File: config.mk
export PLATFORM = ihp-sg13g2
export DESIGN_NAME = ahb_regfile_bridge
export DESIGN_NICKNAME = d
export VERILOG_FILES = /design/src/rtl/ahb_regfile_bridge.sv
export SDC_FILE = /design/constraint.sdc
export NUM_CORES = 1
export LEC_CHECK = 0
export BUFFER_PORTS_ARGS = -buffer_cell sg13g2_buf_2
export CAP_MARGIN = 40
export CORE_MARGIN = 22
export CORE_UTILIZATION = 49
export CTS_BUF_LIST = sg13g2_buf_8
export DETAILED_ROUTE_END_ITERATION = 10
export GPL_TIMING_DRIVEN = 0
export MAX_ROUTING_LAYER = Metal4
export PLACE_DENSITY = 0.88
export REMOVE_ABC_BUFFERS = 1
export SYNTH_ARGS = -nofsm -noshare
export SYNTH_HDL_FRONTEND = slang
export SYNTH_SLANG_ARGS = --single-unit
File: constraint.sdc
create_clock -name clk -period 1.43 [get_ports clk]
set_input_delay 0.143 -clock clk [delete_from_list [all_inputs] [get_ports clk]]
set_output_delay 0.143 -clock clk [all_outputs]
set_load 0.005 [all_outputs]
File: src/rtl/ahb_regfile_bridge.sv
// AHB-Lite slave front end for the generated register file: posted zero-wait writes,
// reads stalled until the regfile answers, two-cycle ERROR for illegal or timed-out transfers.
//
// Handshakes: an AHB transfer is accepted when hsel & htrans[1] & hready are high at a rising
// edge while hreadyout=1. wr_en and rd_en are single-cycle strobes. rdata is taken only on a
// cycle with rd_rdy=1 while the FSM is in RD_WAIT; rd_rdy in any other state is ignored.
module ahb_regfile_bridge #(
   parameter logic [15:0] ADDR_SPAN   = 16'h1000,
   parameter int          TIMEOUT_CYC = 16
) (
   input  logic        clk,
   input  logic        rstb,
   input  logic        hsel,
   input  logic [31:0] haddr,
   input  logic [1:0]  htrans,
   input  logic        hwrite,
   input  logic [2:0]  hsize,
   input  logic [31:0] hwdata,
   input  logic        hready,
   output logic        hreadyout,
   output logic        hresp,
   output logic [31:0] hrdata,
   output logic        wr_en,
   output logic [3:0]  be,
   output logic [15:0] wr_addr,
   output logic [31:0] wdata,
   output logic        rd_en,
   output logic [15:0] rd_addr,
   input  logic [31:0] rdata,
   input  logic        rd_rdy,
   output logic [2:0]  dbg_state
);

   localparam int CW = (TIMEOUT_CYC > 1) ? $clog2(TIMEOUT_CYC) : 1;

   typedef enum logic [2:0] {
      IDLE    = 3'd0,
      WR_DATA = 3'd1,
      RD_REQ  = 3'd2,
      RD_WAIT = 3'd3,
      RD_DONE = 3'd4,
      ERR1    = 3'd5,
      ERR2    = 3'd6
   } state_t;

   state_t        state_q, state_d;
   logic [13:0]   addr_q, addr_d;
   logic [3:0]    be_lat_q, be_lat_d;
   logic          wr_en_q, wr_en_d;
   logic [3:0]    be_q, be_d;
   logic [15:0]   wr_addr_q, wr_addr_d;
   logic [31:0]   wdata_q, wdata_d;
   logic [31:0]   hrdata_q, hrdata_d;
   logic [CW-1:0] cnt_q, cnt_d;

   logic [3:0]    be_dec;
   logic          legal;
   logic          unused_htrans0;

   assign unused_htrans0 = htrans[0];

   always_comb begin
      hreadyout = 1'b1;
      hresp     = 1'b0;
      rd_en     = 1'b0;
      state_d   = state_q;
      addr_d    = addr_q;
      be_lat_d  = be_lat_q;
      wr_en_d   = 1'b0;
      be_d      = be_q;
      wr_addr_d = wr_addr_q;
      wdata_d   = wdata_q;
      hrdata_d  = hrdata_q;
      cnt_d     = cnt_q;

      be_dec = 4'h0;
      legal  = 1'b1;
      case (hsize)
         3'd0: be_dec = 4'b0001 << haddr[1:0];
         3'd1: begin
            be_dec = 4'b0011 << haddr[1:0];
            if (haddr[0]) legal = 1'b0;
         end
         3'd2: begin
            be_dec = 4'hF;
            if (haddr[1:0] != 2'b00) legal = 1'b0;
         end
         default: legal = 1'b0;
      endcase
      if (haddr[31:16] != 16'h0 || haddr[15:0] >= ADDR_SPAN) legal = 1'b0;

      case (state_q)
         IDLE: state_d = IDLE;
         WR_DATA: begin
            // Posted write: data phase completes now, regfile strobe fires next cycle.
            wr_en_d   = 1'b1;
            be_d      = be_lat_q;
            wr_addr_d = {addr_q, 2'b00};
            wdata_d   = hwdata;
            state_d   = IDLE;
         end
         RD_REQ: begin
            hreadyout = 1'b0;
            // Hold off one cycle behind a strobing write so the read sees its result.
            if (!wr_en_q) begin
               rd_en   = 1'b1;
               cnt_d   = '0;
               state_d = RD_WAIT;
            end
         end
         RD_WAIT: begin
            hreadyout = 1'b0;
            if (rd_rdy) begin
               hrdata_d = rdata;
               state_d  = RD_DONE;
            end else if (cnt_q == CW'(TIMEOUT_CYC - 1)) begin
               state_d = ERR1;
            end else begin
               cnt_d = cnt_q + CW'(1);
            end
         end
         RD_DONE: state_d = IDLE;
         ERR1: begin
            hreadyout = 1'b0;
            hresp     = 1'b1;
            state_d   = ERR2;
         end
         ERR2: begin
            hresp   = 1'b1;
            state_d = IDLE;
         end
         default: state_d = IDLE;
      endcase

      if (hreadyout && hsel && htrans[1] && hready) begin
         addr_d   = haddr[15:2];
         be_lat_d = be_dec;
         if (!legal)      state_d = ERR1;
         else if (hwrite) state_d = WR_DATA;
         else             state_d = RD_REQ;
      end
   end

   always_ff @(posedge clk or negedge rstb) begin
      if (!rstb) begin
         state_q   <= IDLE;
         addr_q    <= '0;
         be_lat_q  <= '0;
         wr_en_q   <= 1'b0;
         be_q      <= '0;
         wr_addr_q <= '0;
         wdata_q   <= '0;
         hrdata_q  <= '0;
         cnt_q     <= '0;
      end else begin
         state_q   <= state_d;
         addr_q    <= addr_d;
         be_lat_q  <= be_lat_d;
         wr_en_q   <= wr_en_d;
         be_q      <= be_d;
         wr_addr_q <= wr_addr_d;
         wdata_q   <= wdata_d;
         hrdata_q  <= hrdata_d;
         cnt_q     <= cnt_d;
      end
   end

   assign wr_en     = wr_en_q;
   assign be        = be_q;
   assign wr_addr   = wr_addr_q;
   assign wdata     = wdata_q;
   assign hrdata    = hrdata_q;
   assign rd_addr   = {addr_q, 2'b00};
   assign dbg_state = state_q;

endmodule

-- After elaboration in Yosys (flattened, before gate mapping)
Cells that the tools add are included.
- register bits after elaboration: 108
- bits of input ports: 107
- output and inout bits: 107
- logic and storage cells: 60
- $add $sub $neg: 1
- $lt $le $gt $ge: 1
- eq/ne operators: 13
- shifts and indexed selects: 2
- multiplexer cells: 21
- reduce and logical (&&, ||, !) cells: 13
- operators by type and width (kind ; count):
    greater-or-equal comparator 16 x 13 -> 1 bit (second input constant) ; 1
    nonzero test 16 bit ; 1
    2-to-1 mux 3 bit ; 5
    2-to-1 mux 4 bit ; 3
    case mux 4 bit (3 select lines) ; 1
    == test 3 x 2 -> 1 bit (second input constant) ; 3
    case mux 3 bit (3 select lines) ; 1
    2-to-1 mux 1 bit ; 8
    case mux 4 bit (2 select lines) ; 1
    == test 3 x 1 -> 1 bit (second input constant) ; 2
    == test 3 bit (second input constant) ; 2
    != test 2 bit (second input constant) ; 3
    adder 4 x 1 -> 4 bit (second input constant) ; 1
    == test 4 bit (second input constant) ; 1
    != test 4 bit (second input constant) ; 1
    AND reduction 2 bit ; 2
    AND reduction 4 bit ; 1
    nonzero test 2 bit ; 2
    left shift 1 x 2 -> 4 bit (first input constant) ; 1
    left shift 2 x 2 -> 4 bit (first input constant) ; 1
    logical AND 1 bit ; 3
    logical NOT 3 bit ; 1
    != test 3 bit (second input constant) ; 1
    case mux 1 bit (3 select lines) ; 1
    4 further kinds ; 4

-- Longest topological paths before layout
Gate-level depths: netlist of the first run.
- depth after elaboration: 8
- depth in mapped cells: 7
- gate-level depth less buffers: 4

-- Worst setup path after synthesis of the first run
No wires, ideal clock.
- kind: flip-flop to flip-flop
- start point: reg state_q[0], in the netlist dbg_state[0]
- end point: reg hrdata_q[10], in the netlist hrdata[10]
- library setup time: 122 ps
- arrival: 920 ps
- path slack: 389 ps
- cell stages (with the launch flop): 7
- clock period less this slack: 1041 ps
- cell sequence: dfrbpq_1 buf_16 nand3b_1 buf_4 nor2_2 buf_8 mux2_1
- word-level cells in the longest chain between the ends: 2
- ends and longest elaborated chain (element ; line ; RTL):
    start: declaration ; 46 ; state_t state_q, state_d;
    start signal: assignment ; 156 ; state_q <= state_d;
    == test 3 x 2 -> 1 bit ; 92 ; case (state_q)
    AND reduction 2 bit (no source line) ; -- ;
    end signal: assignment ; 163 ; hrdata_q <= hrdata_d;
    end: declaration ; 53 ; logic [31:0] hrdata_q, hrdata_d;
Every way passes these cells.
A chain may end at the register's enable or synchronous reset.

-- Worst setup path in the final report of the first run
- start point: reg state_q[2], in the netlist dbg_state[2]
- end point: reg be_lat_q[3]
- word-level cells in the longest chain between the ends: 6
- elaborated cells between the ends (all ways): 8
- ends and longest elaborated chain (element ; line ; RTL):
    == test 3 x 2 -> 1 bit or == test 3 bit (tied branches) ; 92 ;
    OR reduction 3 bit (no source line) (*) ; -- ;
    2-to-1 mux 1 bit (*) ; 92 ;
    logical AND 1 bit (*) (3 in a row) ; 135 ; if (hreadyout && hsel && htrans[1] && hready) begin
    end signal: assignment ; 158 ; be_lat_q <= be_lat_d;
    end: declaration ; 48 ; logic [3:0] be_lat_q, be_lat_d;
Mark *: on every way between the ends. The rest lies on a longest branch, timed or not.

==> results of run 1 <==
[final cells by class]
cell class              instances  area [um2]
clock buffers                  17       401.0
inverters                       2       10.89
flip-flops and latches        108        5291
repair buffers                248        2205
clock inverters                 4       21.77
fillers                       739        5563
tie cells                       4       29.03
multi-input cells             169        2526
[metal layers]
layer / global-route usage, % / share of wire, %
Metal2: 20.92 / 54
Metal3: 13.85 / 45
Metal4: 0 / 0.41
Metal5: - / 0
[power by group]
group	total [uW]	internal (uW)	switching [uW]
clock network	1580	875	707
registers	6520	6020	504
logic	2780	1750	1040
total	10900	8640	2250
[sequential cells by signal, indices dropped and copies added (netlist names)]
register and count:
wdata 32, addr_q 14, wr_en 1, hrdata 32
be 4, dbg_state 3, be_lat_q 4, cnt_q 4
wr_addr 14
[stage by stage]
step | worst slack (ns) | hold WS (ns) | total power, uW
5_1_grt | -0.009585 | 0.07405 | 11370
6_report | 0.08626 | 0.1033 | 10890
3_5_place_dp | -0.2974 | 0.2791 | 9352
4_1_cts | 0.01494 | 0.08761 | 10970
3_3_place_gp | -1.738 | 0.2712 | 9370
2_1_floorplan | -1.062 | 0.2400 | 7859
[kinds of logic after synthesis]
group                  synth area share [%]
AO/OA/AOI/OAI                         2.312
XOR/XNOR                             0.3557
AND/OR/NAND/NOR                       6.181
multiplexers                          22.05
buffers and inverters                 4.180
other                               0.08893
flip-flops                            64.83
[timing repair]
action	in CTS	in global routing
setup endpoints to repair	40	10
gates resized for setup	8	3
pin swaps	1	1
setup buffers	2	1
[placed cells by master (no fill, tap or decap), types with 5 or more instances in the layout]
| cell type | count |
|---|---|
| dfrbpq_1 | 108 |
| nand3b_1 | 5 |
| nand2b_1 | 5 |
| mux2_1 | 97 |
| o21ai_1 | 8 |
| buf_8 | 17 |
| nor4_1 | 6 |
| nor2_1 | 5 |
| buf_2 | 215 |
| a21oi_1 | 6 |
| inv_1 | 6 |
| buf_1 | 31 |
[final timing paths]
path,startpoint,endpoint,slack [ns],depth (start not counted)
setup / recovery,dbg_state[2],be_lat_q[3],0.09,8
hold / removal,rdata[22],hrdata[22],0.10,2
setup reg to reg,dbg_state[2],be_lat_q[3],0.09,8
hold reg to reg,be_lat_q[1],be_lat_q[1],0.28,2
max in group asynchronous,rstb,wr_addr[12],0.40,5
min in group asynchronous,rstb,wr_addr[9],0.25,2
[worst max-delay path: stages, from the launching register on]
cell	delay [ns]
dfrbpq_1	0.18
buf_2	0.12
nand2b_1	0.13
nand4_1	0.12
buf_2	0.11
buf_2	0.13
buf_2	0.16
nor4_1	0.17
a21o_1	0.10
==> reports/metrics.cfg, run 1 <==
[run_status]
outcome=complete, but fails checks
violations=fanout limit

[grt]
grt_max_degree=17
first_global_vias=3561
grt_use_total_pct=11.80
grt_pass1_wl_um=28010
overflow=0
antenna_found_initial=0

[synth]
synth_area_leader_cell=dfrbpq_1
netlist_area_mm2=0.008161
yosys_warnings=1
synthTopCellsByArea=dfrbpq_1, mux2_1, buf_8
seq_area_frac_synth_pct=64.83
synth-seq-cells=108
yosys.area.top_type_share_pct=64.83
synth_cell_types=31
synthFlopType=dfrbpq_1
synth.most_common_cell=dfrbpq_1
synthTopCellsByCount=dfrbpq_1, mux2_1, buf_8, o21ai_1
syn_area_per_cell_um2=27.39
syn_inst=298

[final_layout]
final_util_pct=65.33
nets=657
stdcell_area_mm2=0.01048
syn_to_final_growth_pct=28.46
final_layout_size_suffix_gt1_share_pct=43.66
instances_no_fill=552
num_antenna_cells=0

[cts]
clock_latency_ns=0.23
clock-root-buffer=buf_8
cts.sinks=108
path_clk_slew_ns=0.03
h-tree-depth=4
holdBufCountCts=0
cts_tree=done
cts_buffers=17
cts_max_path_buffers=2

[detailed_routing]
wl_metal2_um=10360
firstDrtPassIters=4
metal4_length_um=78
drtIter0Drc=118
dr_wl_metal3_um=8684
wl_um=19120
vias=3195
route.antenna.remaining_nets=0
wire_per_inst_um=34.64
drc_errors=0
avgViaCountPerCell=5.788

[floorplan]
die_h_um=173.1
fp-row-count=33
dieWidth_um=173.1
num_io_pins=214
core_area_mm2=0.01605
start_util_pct=50.86
die_area_mm2=0.02995
nWellTaps=0

[timing]
min_period_ns=1.344
hold_viol_final=0
drv_fanout=1
timing.final.crit_share_pct=93.97
fin_skew_ns=0.003619
max_freq_ghz=0.7442
worst_slew_pin_slew_ns=0.2443
finalSetupViolations=0
finalSetupTns_ns=0
maxSlewHeadroom_pct=90.26
slew_viol_final=0

[place]
globalplace.congestion=0.7773
port_buffers=208
placed_area_mm2=0.01001
dpl.hpwl_um=15690
dp_cells=528

[critical_path]
critPathKind=reg2reg
cp_max_fo=8
critPathArrivalTime_ns=1.46
worstSetupEndpointType=flop
crit_required_ns=1.54
cp-start-kind=flop

[power]
peakVddDrop_v=0.01525
leakagePower_uw=0.4276
power_density_mw_per_mm2=1038

[run]
drv_cap=0

[hold_path]
hp-class=in2reg

(Power assumes the default switching activity.)
==> inputs of run 2 (changes only) <==
Settings changed: CORE_ASPECT_RATIO set to 1.5, CORE_UTILIZATION 49 to 30, PLACE_DENSITY 0.88 to 0.59.
==> run 2 against run 1 <==
Effect of this change:
- the flow still finishes with violations (fanout limit)
- clock skew is 0.00051 ns higher
- cell area is 0.74% higher
- core utilization is 26 points lower
- register-to-register slack hardly changed
- global-route usage is 3.5 points lower
- setup slack worse by 0.0015 ns
- combinational power is 2% higher
- power is 0.63% higher
- maximum frequency is 0.12% lower
- sequential share of layout area is 0.36 points lower
- die area is 47% higher
- first-iteration DRC count is 8.5% lower
- largest cell class unchanged
==> reports/metrics.cfg, run 2 (same netlist as run 1, synthesis figures left out) <==
[power]
p_int_uw=8707
power.share.clock_pct=14.6
switching_share_pct=20.51
switching_power_uw=2247
power_frac_seq_pct=59.4
peakVddDrop_v=0.007219
power_density_mw_per_mm2=1037
leakagePower_uw=1.093
combPwrFrac_pct=26.0

[cts]
path_clk_slew_ns=0.04
holdBufCountCts=0
cts.sinks=108
h-tree-depth=4
cts_max_path_buffers=2
cts_tree=done
cts_buffers=17
clock_latency_ns=0.23
clock-root-buffer=buf_8

[critical_path]
cp_max_fo=8
crit_required_ns=1.54
r2r_slack_ns=0.08
critPathArrivalTime_ns=1.46
r2r_end=wdata[31]
worstReg2RegStart=dbg_state[0]
worstSetupEndpointType=flop
critPathKind=reg2reg
reg2reg_depth=8
cp-start-kind=flop

[hold_path]
worstHoldEndpoint=wdata[10]
hp-class=in2reg
holdPathStages=2
hp-start=hwdata[10]

[final_layout]
num_antenna_cells=0
seqCellArea_mm2=0.005293
syn_to_final_growth_pct=29.41
final_layout_size_suffix_gt1_share_pct=44.48
multi_input_area_mm2=0.002529
final_common_cell=buf_2
mostFrequentLayoutCells=buf_2, dfrbpq_1, mux2_1, buf_1, buf_8
nets=658
fillCellCount=1652

[floorplan]
start_util_pct=30.31
dieWidth_um=178.7
num_io_pins=214
core_area_mm2=0.02693
fp-row-count=53
die_area_mm2=0.04395
nWellTaps=0
die_h_um=246.0

[grt]
first_global_vias=3587
overflow=0
grt_max_degree=17
grt_use_total_pct=8.336
antenna_found_initial=0
grt_pass1_wl_um=28500

[detailed_routing]
wire_per_inst_um=35.53
firstDrtPassIters=4
drtIter0Drc=108
route.antenna.remaining_nets=0
wl_um=19650
drc_errors=0
avgViaCountPerCell=5.685
vias=3144

[place]
globalplace.congestion=0.7306
pre_cts_ws_ns=-0.5912
port_buffers=208
dpl.hpwl_um=16040

[timing]
hold_viol_final=0
slew_viol_final=0
max_freq_ghz=0.7433
fin_skew_ns=0.004125
setup_ws_ns=0.08471
drv_fanout=1
finalSetupViolations=0
holdWs_ns=0.09887
worst_slew_pin_slew_ns=0.2595
min_period_ns=1.345
maxSlewHeadroom_pct=89.65
timing.final.crit_share_pct=94.08

[run_status]
outcome=complete, but fails checks
violations=fanout limit

[run]
drv_cap=0

==> run 2: area by class of cell <==
cell class,count,area share (%)
clock buffer,17,3.797
clock inverter,4,0.2062
tie,4,0.2749
timing repair buffer,249,21.56
inverter,2,0.1031
sequential,108,50.11
multi-input combinational,169,23.95
==> run 2: power groups by stage <==
| stage | Sequential, uW | Clock [uW] | Combinational (uW) |
|---|---|---|---|
| 3_3_place_gp | 6530 | 0 | 2880 |
| 5_1_grt | 6620 | 1770 | 3110 |
| 2_1_floorplan | 6490 | 0 | 1370 |
| 4_1_cts | 6520 | 1660 | 2890 |
| 6_report | 6510 | 1600 | 2840 |
| 3_5_place_dp | 6540 | 0 | 2810 |
==> run 2: critical path, stage by stage (launching register included) <==
cell	delay, ns
dfrbpq_2	0.21
buf_4	0.12
nor2b_2	0.12
nor2b_2	0.16
buf_8	0.11
buf_4	0.12
buf_4	0.13
buf_8	0.10
mux2_1	0.16
==> run 2: routing by layer <==
layer	GRT usage, %	wire length (um)	up-vias
Metal2	14.97	10250	1470
Metal5	-	0	-
Metal4	0	71	0
Metal1	-	-	1649
Metal3	9.679	9320	25
==> run 2: worst max path at each step <==
| stage | end | start | depth (start not counted) |
|---|---|---|---|
| detailed placement | wdata[14] | dbg_state[0] | 8 |
| global placement | wdata[14] | dbg_state[0] | 3 |
| floorplan | be[0] | dbg_state[0] | 3 |
| global route | wdata[14] | dbg_state[0] | 8 |
| finish | wdata[31] | dbg_state[0] | 8 |
| CTS | wr_addr[10] | dbg_state[0] | 8 |
==> run 2: repair_timing <==
item                                    CTS  global route
gates cloned                              0             0
endpoints found under the setup margin   80            42
gates resized for setup                  21             5
pin swaps                                 0             1
setup buffers                             2             2
==> run 2: stage by stage <==
step / TNS [ns] / total power (uW) / cell area, um2 / util (%) / std cells
after floorplan: -60.89 / 7859 / 7853 / - / 283
after global placement: -151.99 / 9403 / 9740 / 36.17 / 491
after detailed placement: -18.09 / 9357 / 10020 / 37.20 / 529
after CTS: 0 / 11070 / 10520 / 39.06 / 551
after global routing: -0.007782 / 11510 / 10560 / 39.23 / 553
final: 0 / 10950 / 10560 / 39.23 / 553
